$ cat src/rtl/uart_io.sv
// 8N1 UART transceiver behind the IO decoder: transmits the low byte of a store on
// start_i, receives bytes into a holding register flagged by ready_o until clear_i.
`timescale 1ns/1ps
module uart_io #(
    parameter int WORD         = 32,
    parameter int CLKS_PER_BIT = 868
) (
    input  logic            clk_i,
    input  logic            rst_i,
    input  logic            start_i,
    input  logic [WORD-1:0] tx_data_i,
    input  logic            clear_i,
    input  logic            rxd_i,
    output logic            txd_o,
    output logic            busy_o,
    output logic            ready_o,
    output logic [WORD-1:0] rx_data_o,
    output logic            frame_err_o
);

    localparam int CW = $clog2(CLKS_PER_BIT);
    localparam logic [CW-1:0] BIT_LAST  = CW'(CLKS_PER_BIT - 1);
    localparam logic [CW-1:0] HALF_LAST = CW'(CLKS_PER_BIT / 2 - 1);
    localparam logic [CW-1:0] CNT_ONE   = CW'(1);

    typedef enum logic [1:0] {S_IDLE, S_START, S_DATA, S_STOP} state_e;

    // ---------------- transmitter ----------------
    state_e          tx_state_q, tx_state_d;
    logic [CW-1:0]   tx_cnt_q, tx_cnt_d;
    logic [2:0]      tx_idx_q, tx_idx_d;
    logic [7:0]      tx_sh_q, tx_sh_d;
    logic            txd_q, txd_d;
    logic            busy_q, busy_d;
    logic            tx_tick;

    assign tx_tick = (tx_cnt_q == BIT_LAST);

    always_ff @(posedge clk_i or posedge rst_i) begin
        if (rst_i) begin
            tx_state_q <= S_IDLE;
            tx_cnt_q   <= '0;
            tx_idx_q   <= '0;
            tx_sh_q    <= '0;
            txd_q      <= 1'b1;
            busy_q     <= 1'b0;
        end else begin
            tx_state_q <= tx_state_d;
            tx_cnt_q   <= tx_cnt_d;
            tx_idx_q   <= tx_idx_d;
            tx_sh_q    <= tx_sh_d;
            txd_q      <= txd_d;
            busy_q     <= busy_d;
        end
    end

    always_comb begin
        tx_state_d = tx_state_q;
        case (tx_state_q)
            S_IDLE:  if (start_i) tx_state_d = S_START;
            S_START: if (tx_tick) tx_state_d = S_DATA;
            S_DATA:  if (tx_tick && tx_idx_q == 3'd7) tx_state_d = S_STOP;
            S_STOP:  if (tx_tick) tx_state_d = S_IDLE;
            default: tx_state_d = S_IDLE;
        endcase
    end

    // txd_d is the value for the next bit period, so txd_o stays registered
    always_comb begin
        tx_cnt_d = (tx_state_q == S_IDLE || tx_tick) ? '0 : tx_cnt_q + CNT_ONE;
        tx_idx_d = tx_idx_q;
        tx_sh_d  = tx_sh_q;
        txd_d    = txd_q;
        busy_d   = busy_q;
        case (tx_state_q)
            S_IDLE: begin
                if (start_i) begin
                    tx_sh_d  = tx_data_i[7:0];
                    tx_idx_d = 3'd0;
                    txd_d    = 1'b0;
                    busy_d   = 1'b1;
                end
            end
            S_START: if (tx_tick) txd_d = tx_sh_q[0];
            S_DATA: begin
                if (tx_tick) begin
                    if (tx_idx_q == 3'd7) begin
                        txd_d = 1'b1;
                    end else begin
                        tx_idx_d = tx_idx_q + 3'd1;
                        tx_sh_d  = tx_sh_q >> 1;
                        txd_d    = tx_sh_q[1];
                    end
                end
            end
            S_STOP: if (tx_tick) busy_d = 1'b0;
            default: ;
        endcase
    end

    assign txd_o  = txd_q;
    assign busy_o = busy_q;

    // ---------------- receiver ----------------
    logic [1:0]      sync_q;
    logic            rx_s;
    state_e          rx_state_q, rx_state_d;
    logic [CW-1:0]   rx_cnt_q, rx_cnt_d;
    logic [2:0]      rx_idx_q, rx_idx_d;
    logic [7:0]      rx_sh_q, rx_sh_d;
    logic [WORD-1:0] rx_data_q, rx_data_d;
    logic            ready_q, ready_d;
    logic            ferr_q, ferr_d;
    logic            rx_bit_tick, rx_half_tick;

    assign rx_s         = sync_q[1];
    assign rx_bit_tick  = (rx_cnt_q == BIT_LAST);
    assign rx_half_tick = (rx_cnt_q == HALF_LAST);

    always_ff @(posedge clk_i or posedge rst_i) begin
        if (rst_i) begin
            sync_q     <= 2'b11;
            rx_state_q <= S_IDLE;
            rx_cnt_q   <= '0;
            rx_idx_q   <= '0;
            rx_sh_q    <= '0;
            rx_data_q  <= '0;
            ready_q    <= 1'b0;
            ferr_q     <= 1'b0;
        end else begin
            sync_q     <= {sync_q[0], rxd_i};
            rx_state_q <= rx_state_d;
            rx_cnt_q   <= rx_cnt_d;
            rx_idx_q   <= rx_idx_d;
            rx_sh_q    <= rx_sh_d;
            rx_data_q  <= rx_data_d;
            ready_q    <= ready_d;
            ferr_q     <= ferr_d;
        end
    end

    always_comb begin
        rx_state_d = rx_state_q;
        case (rx_state_q)
            S_IDLE:  if (!rx_s) rx_state_d = S_START;
            S_START: if (rx_half_tick) rx_state_d = rx_s ? S_IDLE : S_DATA;
            S_DATA:  if (rx_bit_tick && rx_idx_q == 3'd7) rx_state_d = S_STOP;
            S_STOP:  if (rx_bit_tick) rx_state_d = S_IDLE;
            default: rx_state_d = S_IDLE;
        endcase
    end

    // a good stop sample takes priority over a coincident clear
    always_comb begin
        rx_cnt_d  = rx_cnt_q + CNT_ONE;
        rx_idx_d  = rx_idx_q;
        rx_sh_d   = rx_sh_q;
        rx_data_d = rx_data_q;
        ready_d   = clear_i ? 1'b0 : ready_q;
        ferr_d    = ferr_q;
        case (rx_state_q)
            S_IDLE: rx_cnt_d = '0;
            S_START: begin
                if (rx_half_tick) begin
                    rx_cnt_d = '0;
                    rx_idx_d = 3'd0;
                end
            end
            S_DATA: begin
                if (rx_bit_tick) begin
                    rx_cnt_d = '0;
                    rx_idx_d = rx_idx_q + 3'd1;
                    rx_sh_d  = {rx_s, rx_sh_q[7:1]};
                end
            end
            S_STOP: begin
                if (rx_bit_tick) begin
                    rx_cnt_d = '0;
                    if (rx_s) begin
                        rx_data_d = WORD'(rx_sh_q);
                        ready_d   = 1'b1;
                        ferr_d    = 1'b0;
                    end else begin
                        ferr_d    = 1'b1;
                    end
                end
            end
            default: ;
        endcase
    end

    assign ready_o     = ready_q;
    assign rx_data_o   = rx_data_q;
    assign frame_err_o = ferr_q;

endmodule

$ cat config.mk
export PLATFORM = ihp-sg13g2
export DESIGN_NAME = uart_io
export DESIGN_NICKNAME = d
export VERILOG_FILES = /design/src/rtl/uart_io.sv
export SDC_FILE = /design/constraint.sdc
export NUM_CORES = 1
export LEC_CHECK = 0
export ABC_CLOCK_PERIOD_IN_PS = 2040
export BUFFER_PORTS_ARGS = -buffer_cell sg13g2_buf_2
export CAP_MARGIN = 20
export CORE_UTILIZATION = 45
export DETAILED_ROUTE_END_ITERATION = 8
export PLACE_DENSITY_LB_ADDON = 0.2
export SYNTH_ARGS = -nofsm -noshare
export SYNTH_HDL_FRONTEND = slang
export SYNTH_SLANG_ARGS = --single-unit
$ cat constraint.sdc
create_clock -name clk_i -period 2.04 [get_ports clk_i]
set_clock_uncertainty 0.2 [all_clocks]
set_input_delay 0.306 -clock clk_i [delete_from_list [all_inputs] [get_ports clk_i]]
set_output_delay 0.306 -clock clk_i [all_outputs]
set_load 0.05 [all_outputs]
==> results by group, run 1 <==
Route
  • Via count: 2,549
  • Metal4 Wirelength: 199 um
  • Iteration-0 DRC count of the detailed router: 166
  • Metal2 Routed Length: 4950 um
  • Total wire length: 9540 um
  • Remaining DRCs: 0
  • Wire length on Metal3: 4400 um
  • Initial DRT Pass Iterations: 4
  • Vias per inst: 6.25
  • Average wire per standard cell: 23.4 um
  • Detail Route Antenna Nets: 0

Clock tree
  • Max Root-Sink Buffers: 2
  • Clk Latency, worst-skew pair: 0.33 ns
  • # Post-CTS Setup Buffers: 0
  • Max H-tree Level: 4
  • Hold-fix buffers at CTS: 4
  • CTS clk-pin slew, worst paths: 0.03 ns
  • Root Buffer: buf_4
  • Clock tree sinks: 60
  • CTS tree: built
  • CTS Buf Count: 17
  • CTS resizes: 0

Place
  • Placed Area: 0.00611 sq mm
  • Input/output buffers: 24
  • Hpwl dp: 7090 um
  • Routability congestion estimate: 0.511

Global routing
  • Global-route wire length before repair: 15,900 um
  • GR Overflow Total: 0
  • Number of global-route vias before repair: 2,685
  • Initial antenna violation count: 0
  • Largest net degree at the start of global routing: 17
  • Tot GR Track Use: 0.0633

Power
  • Static leakage power: 391 nW
  • PD cells: 431 mW/mm^2
  • Peak VDD IR: 5.61 mV
  • Pint: 2.31 mW
  • Clock network power share: 0.326
  • P_sw: 0.526 mW
  • Combinational share of power: 0.075
  • Seq pwr share: 0.599
  • Sw Share: 0.185

Synth
  • Syn Std Cell Area: 0.00580 sq mm
  • Mean Syn Cell Area: 16.8 sq um
  • Post-synth top area cell: dfrbpq_1
  • Mux contribution to synthesized area: 0.0594
  • Top cells by area, synth: dfrbpq_1, mux2_1, buf_1
  • Seq cells post-synth: 60
  • Simple-gate share of the synthesized area: 0.237
  • Synth top area share: 0.507
  • Sequential area share after synthesis: 0.507
  • Combinational family with the most area after synthesis: simple AND/OR/NAND/NOR gates
  • XOR/XNOR Fraction of Synth Area: 0.0475
  • Mapped Cells: 346
  • Synth Warn #: 1
  • Compound-Gate Fraction of Synth Area: 0.0775
  • Unique cell type count in the Yosys netlist: 30

Flow run
  • Max Cap Viol: 0

Floorplanning
  • Core footprint: 0.0124 sq mm
  • Die W: 149 um
  • N_taps: 0
  • Chip height: 149 um
  • Num ports: 73
  • Die area: 0.0221 sq mm
  • Initial Util: 0.469
  • FP Rows: 29

Critical path
  • Start point of the critical path: rx_cnt_q[6]
  • Largest delay share family, worst path: simple AND/OR/NAND/NOR gates
  • Worst Path Arrival: 1.55 ns
  • R2R depth: 5
  • Critical-path cell with the highest stage delay: nand3b_1
  • Crit path cell chain: nand3b_1, nor2_1, and2_1, buf_1, mux2_1
  • R2R setup slack: 0.50 ns
  • Req. time, crit path: 2.05 ns
  • Critical path buffer and inverter count: 1
  • Critical path launch point type: flop
  • Crit Path Class: flop to flop
  • Reg2reg end: rx_sh_q[1]
  • Crit Reg-Reg Startpoint: rx_cnt_q[6]
  • Slowest Stage Delay on Critical Path: 0.27 ns
  • CP Max Fanout: 8
  • Crit. End Element: flop

Final layout
  • # diodes: 0
  • Design area: 0.00659 sq mm
  • Final net count: 443
  • Share of post-route cells with drive strength above 1: 0.115
  • P&R area growth vs syn: 13.6%
  • Fillers: 705

Outcome
  • Status: finished, violations left
  • Failing checks: max-fanout violations

STA
  • Peak Freq: 649 MHz
  • Tightest Pin Transition: 0.351 ns
  • Count of endpoints failing hold in the final timing report: 0
  • Final setup viols: 0
  • RSZ-0062 raised after global routing: false
  • Post-route minimum period: 1.54 ns
  • Slew HR: 0.860
  • Fin Setup TNS: 0 ns
  • Slew Viols, Final: 0
  • Pins over their fanout limit: 1
  • Fin crit share: 0.755

Hold path
  • Hold Crit Class: input pin to asynchronous set/reset pin
## power groups by stage
stage,Sequential (mW),Clock (mW),Combinational [mW]
finish,1.70,0.925,0.214
global route,1.71,1.01,0.236
global placement,1.71,0,0.203
CTS,1.70,0.949,0.213
detailed placement,1.71,0,0.206
floorplan,1.70,0,0.178
## synthesized netlist by cell type, drive strengths merged
cell type,n
dfrbpq,60
buf,39
nand3,26
nor2,23
inv,22
mux2,19
o21ai,19
and2,15
nor3,14
nor4,14
nand2,12
and4,11
xor2,10
a21oi,9
xnor2,9
a221oi,8
nand2b,7
nand4,7
a22oi,5
nor2b,5
or3,4
or2,3
a21o,2
nand3b,2
tielo,1
## area by class of cell
cell class	count	area, sq um	share of cell area
timing repair buffer	57	497	0.0755
multi-input combinational	224	2440	0.371
inverter	22	120	0.0182
sequential	60	2940	0.446
clock inverter	4	21.8	0.00330
tie	24	174	0.0264
clock buffer	17	392	0.0595
## through the flow
stage / std cells / utilization / power [mW] / setup slack [ns] / hold slack (ns)
after floorplan: 369 / - / 1.88 / 0.274 / -0.0164
after global placement: 383 / 0.494 / 1.91 / 0.507 / -0.0145
after detailed placement: 383 / 0.494 / 1.92 / 0.484 / -0.0137
after CTS: 408 / 0.533 / 2.86 / 0.490 / 0.0433
after global routing: 408 / 0.533 / 2.95 / 0.370 / 0.0369
final: 408 / 0.533 / 2.84 / 0.500 / 0.0576
## logic make-up after synthesis
| kind of cell | count (synthesis) |
|---|---|
| AO/OA/AOI/OAI | 43 |
| XOR/XNOR | 19 |
| buffers and inverters | 61 |
| flip-flops | 60 |
| multiplexers | 19 |
| other | 1 |
| AND/OR/NAND/NOR | 143 |
## worst max path at each step
stage	end	cells after the start	slack (ns)
floorplan	busy_o	1	0.27
global placement	rx_data_o[7]	5	0.51
detailed placement	rx_data_o[5]	5	0.48
CTS	rx_data_o[5]	5	0.49
global route	rx_data_o[3]	5	0.37
finish	rx_sh_q[1]	5	0.50
## placed cells by master, fill, tap and decap left out, types with 14 or more instances in the layout
master and n:
dfrbpq_1 60, buf_1 27, inv_1 26, nand3_1 26, buf_2 26, tielo 24
nor2_1 22, mux2_1 19, o21ai_1 19, buf_8 16, and2_1 14, nor3_1 14
## flip-flops by register name, indices dropped and copies added (netlist names)
signal / flops
rx_cnt_q: 10
tx_cnt_q: 10
rx_data_o: 8
rx_sh_q: 8
tx_sh_q: 8
rx_idx_q: 3
tx_idx_q: 3
rx_state_q: 2
sync_q: 2
tx_state_q: 2
busy_o: 1
frame_err_o: 1
ready_o: 1
txd_o: 1
## per-layer routing
layer | GRT usage | part of all wire
Metal4 | 0 | 0.021
Metal5 | 0 | 0
Metal3 | 0.101 | 0.46
Metal2 | 0.158 | 0.52
Power figures use the tool's default switching activity.
==> inputs of run 2 (changes only) <==
- ABC_CLOCK_PERIOD_IN_PS: 2040 -> 1440
- clock period: 2.04 -> 1.44 ns (I/O delays scaled with it)
==> results by group, run 2 (same netlist as run 1, synthesis figures left out) <==
Clock tree
  • Clock tree sinks: 60
  • CTS tree: built
  • Root Buffer: buf_4
  • CTS Buf Count: 17
  • Clk Latency, worst-skew pair: 0.32 ns
  • Max Root-Sink Buffers: 2
  • CTS clk-pin slew, worst paths: 0.03 ns
  • Max H-tree Level: 4

Floorplanning
  • Core footprint: 0.0124 sq mm
  • Die area: 0.0221 sq mm
  • FP Rows: 29
  • Die W: 149 um
  • Chip height: 149 um
  • N_taps: 0
  • Initial Util: 0.469
  • Num ports: 73

STA
  • Post-route minimum period: 1.34 ns
  • Count of endpoints failing hold in the final timing report: 0
  • Slew HR: 0.896
  • Fin Setup TNS: 0 ns
  • Worst hold slack: 0.0494 ns
  • Fin crit share: 0.931
  • Tightest Pin Transition: 0.261 ns
  • Final setup viols: 0
  • RSZ-0062 raised after global routing: false
  • Slew Viols, Final: 0
  • Peak Freq: 746 MHz
  • Pins over their fanout limit: 1

Route
  • Total wire length: 9800 um
  • Remaining DRCs: 0
  • Detail Route Antenna Nets: 0
  • Average wire per standard cell: 22.3 um
  • Vias per inst: 5.94
  • Wire length on Metal3: 4440 um
  • Max Used Layer: Metal5
  • Metal4 Wirelength: 214 um
  • Metal2 Routed Length: 5120 um
  • Via count: 2,606
  • Initial DRT Pass Iterations: 4
  • Iteration-0 DRC count of the detailed router: 174

Critical path
  • Crit. End Element: flop
  • CP Max Fanout: 6
  • Req. time, crit path: 1.45 ns
  • Crit Path Class: flop to flop
  • Worst Path Arrival: 1.35 ns
  • Critical path launch point type: flop
  • R2R depth: 5

Outcome
  • Status: finished, violations left
  • Failing checks: max-fanout violations

Final layout
  • Most common cell after layout, fill and taps aside: dfrbpq_1
  • Commonest cells after routing, fill and taps aside: dfrbpq_1, buf_1, buf_2
  • Largest registers: rx_cnt_q: 10 flops, tx_cnt_q: 10 flops
  • Reg area: 0.00295 sq mm
  • P&R area growth vs syn: 19.8%
  • Share of post-route cells with drive strength above 1: 0.134
  • Footprint of the multi-input gates: 0.00245 sq mm
  • # diodes: 0
  • Fillers: 660
  • Final net count: 463

Flow run
  • Max Cap Viol: 0

Power
  • Static leakage power: 383 nW
  • Peak VDD IR: 6.92 mV
  • PD cells: 604 mW/mm^2
  • Tot Pwr: 4.20 mW

Global routing
  • GR Overflow Total: 0
  • Number of global-route vias before repair: 2,732
  • Largest net degree at the start of global routing: 17
  • Initial antenna violation count: 0
  • Tot GR Track Use: 0.0646
  • Global-route wire length before repair: 16,200 um

Place
  • Input/output buffers: 24
  • Hpwl dp: 6990 um
  • Routability congestion estimate: 0.511

Hold path
  • Hold Crit Class: input pin to flop
  • Hold Path Stages: 4
-- run 2: cell types whose count changed in the layout (fill, tap and decap cells not counted), sizes merged --
cell,delta
buf,+23
dlygate4sd3,+8
-- run 2: cell type report --
type | count | area share
Timing Repair Buffer | 77 | 0.109
Sequential cell | 60 | 0.424
Tie cell | 24 | 0.0251
Inverter | 22 | 0.0175
Clock buffer | 28 | 0.0679
Clock inverter | 4 | 0.00313
Multi-Input combinational cell | 224 | 0.353
-- run 2: path summary, 6_finish.rpt --
kind | startpoint | to | slack [ns]
max in group asynchronous | rst_i | busy_o | 0.36
setup / recovery | rx_cnt_q[8] | rx_data_o[6] | 0.1
setup reg to reg | rx_cnt_q[8] | rx_data_o[6] | 0.1
hold reg to reg | rx_cnt_q[0] | rx_cnt_q[0] | 0.06
min in group asynchronous | rst_i | rx_idx_q[2] | 0.32
hold / removal | start_i | tx_idx_q[1] | 0.05
-- run 2: where the power goes --
| part | switching [mW] | total [mW] | internal (mW) |
|---|---|---|---|
| registers | 0.0779 | 2.40 | 2.33 |
| clock network | 0.503 | 1.43 | 0.928 |
| logic | 0.215 | 0.365 | 0.150 |
| total | 0.796 | 4.20 | 3.40 |
-- run 2: routing by layer --
layer   vias up  track usage
Metal3       56        0.105
Metal4        2            0
Metal2     1159        0.160
Metal1     1389            -
Metal5        -            0
-- run 2: worst max-delay path: stages (launching register included) --
cell and delay, ns:
dfrbpq_2 0.19, nor2b_2 0.12, nand4_1 0.18, nor4_2 0.21
buf_4 0.17, mux2_1 0.16
-- run 2: per-stage QoR --
| stage | util | setup slack (ns) | cell area (sq um) | std cells |
|---|---|---|---|---|
| after floorplan | - | 0.00630 | 5970 | 369 |
| after global placement | 0.500 | 0.0588 | 6190 | 388 |
| after detailed placement | 0.500 | 0.0407 | 6190 | 388 |
| after CTS | 0.556 | 0.0131 | 6870 | 432 |
| after global routing | 0.562 | 0.00970 | 6950 | 439 |
| final | 0.562 | 0.0987 | 6950 | 439 |
-- run 2: repair_timing --
item | 4_1_cts | 5_1_grt
setup buffers | 0 | 7
hold buffers | 12 | 0
hold endpoints to repair | 12 | 0
endpoints found under the setup margin | 0 | 9
resized for setup | 0 | 7
==> inputs of run 3 (changes only) <==
- HOLD_SLACK_MARGIN: not set -> 0.15
- SETUP_SLACK_MARGIN: not set -> 0.15
==> results by group, run 3 (same netlist as run 1, synthesis figures left out) <==
Global routing
  • Tot GR Track Use: 0.0693
  • Largest net degree at the start of global routing: 17
  • Global-route wire length before repair: 17,400 um
  • GR Overflow Total: 0
  • Initial antenna violation count: 0
  • Number of global-route vias before repair: 2,902

Critical path
  • Critical path launch point type: flop
  • CP Max Fanout: 2
  • R2R depth: 7
  • Most common cell on crit path: buf_1
  • R2R setup slack: 0.15 ns
  • Crit. End Element: flop
  • Crit Reg-Reg Startpoint: rx_cnt_q[1]
  • Largest delay share family, worst path: simple AND/OR/NAND/NOR gates
  • Crit path cell chain: and2_2, nand4_1, buf_2, nor4_2, buf_1, buf_1, mux2_1
  • Slowest Stage Delay on Critical Path: 0.19 ns
  • Reg2reg end: rx_data_o[5]
  • Critical-path cell with the highest stage delay: dfrbpq_2
  • Crit Path Class: flop to flop
  • Req. time, crit path: 1.46 ns
  • Critical path buffer and inverter count: 3
  • Worst Path Arrival: 1.31 ns

Route
  • Vias per inst: 5.74
  • Iteration-0 DRC count of the detailed router: 154
  • Remaining DRCs: 0
  • Total wire length: 11,100 um
  • Average wire per standard cell: 22.4 um
  • Initial DRT Pass Iterations: 4
  • Via count: 2,842
  • Detail Route Antenna Nets: 0

Floorplanning
  • Core footprint: 0.0124 sq mm
  • Die W: 149 um
  • Chip height: 149 um
  • Initial Util: 0.469
  • N_taps: 0
  • Num ports: 73
  • Die area: 0.0221 sq mm
  • FP Rows: 29

Final layout
  • Share of post-route cells with drive strength above 1: 0.162
  • Most common cell after layout, fill and taps aside: buf_1
  • Commonest cells after routing, fill and taps aside: buf_1, dfrbpq_1, dlygate4sd3_1
  • P&R area growth vs syn: 33.6%
  • # diodes: 0
  • Largest registers: rx_cnt_q: 10 flops, tx_cnt_q: 10 flops
  • Final net count: 519

Power
  • Tot Pwr: 4.25 mW
  • PD cells: 549 mW/mm^2
  • Static leakage power: 349 nW
  • Peak VDD IR: 7.60 mV

Outcome
  • Status: finished, violations left
  • Failing checks: max-fanout violations

Clock tree
  • CTS tree: built
  • CTS Buf Count: 17
  • CTS clk-pin slew, worst paths: 0.03 ns
  • Clk Latency, worst-skew pair: 0.33 ns
  • Max H-tree Level: 4
  • Max Root-Sink Buffers: 2
  • Root Buffer: buf_4
  • Clock tree sinks: 60

Place
  • Hpwl dp: 7100 um
  • Input/output buffers: 24
  • Routability congestion estimate: 0.500

STA
  • Slew Viols, Final: 0
  • RSZ-0062 raised after global routing: true
  • Slew HR: 0.906
  • Count of endpoints failing hold in the final timing report: 0
  • Post-route minimum period: 1.29 ns
  • Tightest Pin Transition: 0.237 ns
  • Peak Freq: 774 MHz
  • Pins over their fanout limit: 1
  • Fin crit share: 0.897
  • Final setup viols: 0
  • Fin Setup TNS: 0 ns

Hold path
  • Hold Crit Class: flop to flop
  • Hold Path Stages: 2
  • Hold Crit Start: tx_idx_q[0]
  • Worst Hold Endpoint: tx_idx_q[2]

Flow run
  • Max Cap Viol: 0
run 3: cell count changes in the layout (fill, tap and decap cells not counted), moves of 2 or more:
cell           before  now
buf_2              29   34
buf_4               2    5
nand2_2             0    2
buf_1              44   58
dfrbpq_2            4    6
nand2_1            12   10
dlygate4sd3_1      12   45
dfrbpq_1           56   54
run 3: worst max-delay path by stage:
stage                      from      endpoint  slack (ns)  cells past startpoint
detailed placement  rx_cnt_q[0]  rx_data_o[2]        0.05                      5
floorplan           rx_cnt_q[0]  rx_data_o[0]        0.02                      5
global route        rx_cnt_q[8]  rx_data_o[5]        0.06                      7
finish              rx_cnt_q[1]  rx_data_o[5]        0.15                      7
CTS                 rx_cnt_q[8]  rx_data_o[2]        0.12                      6
global placement    rx_cnt_q[0]  rx_data_o[7]        0.08                      5
run 3: report_power, final:
part           total, mW  switching [mW]  internal, mW
logic              0.429           0.258         0.172
clock network       1.45           0.519         0.930
registers           2.37          0.0469          2.33
run 3: cell type report:
class | instances | area (sq um)
clock buffers | 28 | 472
clock inverters | 4 | 21.8
fillers | 598 | 4610
inverters | 22 | 122
multi-input cells | 224 | 2500
flip-flops and latches | 60 | 2950
tie cells | 24 | 174
repair buffers | 133 | 1510
run 3: what timing repair did:
item	CTS	global route
endpoints found under the setup margin	20	42
hold buffers	43	2
gates resized for setup	3	17
setup buffers	7	15
endpoints found under the hold margin	46	4
pin swaps	3	9
run 3: tightest hold or removal path, cell delays in order (launching register included):
cell and delay, ns:
dfrbpq_1 0.20, nand3_1 0.05, o21ai_1 0.05
run 3: routing by layer:
metal,track usage,part of all wire,up-vias,routed length (um)
Metal1,-,-,1503,-
Metal4,0,0.021,0,236
Metal3,0.109,0.44,57,4830
Metal5,0,0,-,0
Metal2,0.175,0.54,1282,6010
run 3: per-stage QoR:
stage	util	std cells	worst slack [ns]	area, sq um	hold WS (ns)
floorplan	-	369	0.0232	5970	-0.0164
global placement	0.507	396	0.0751	6270	-0.0144
detailed placement	0.507	396	0.0518	6270	-0.0135
CTS	0.610	478	0.123	7540	0.00849
global route	0.627	495	0.0633	7750	0.152
finish	0.627	495	0.149	7750	0.129
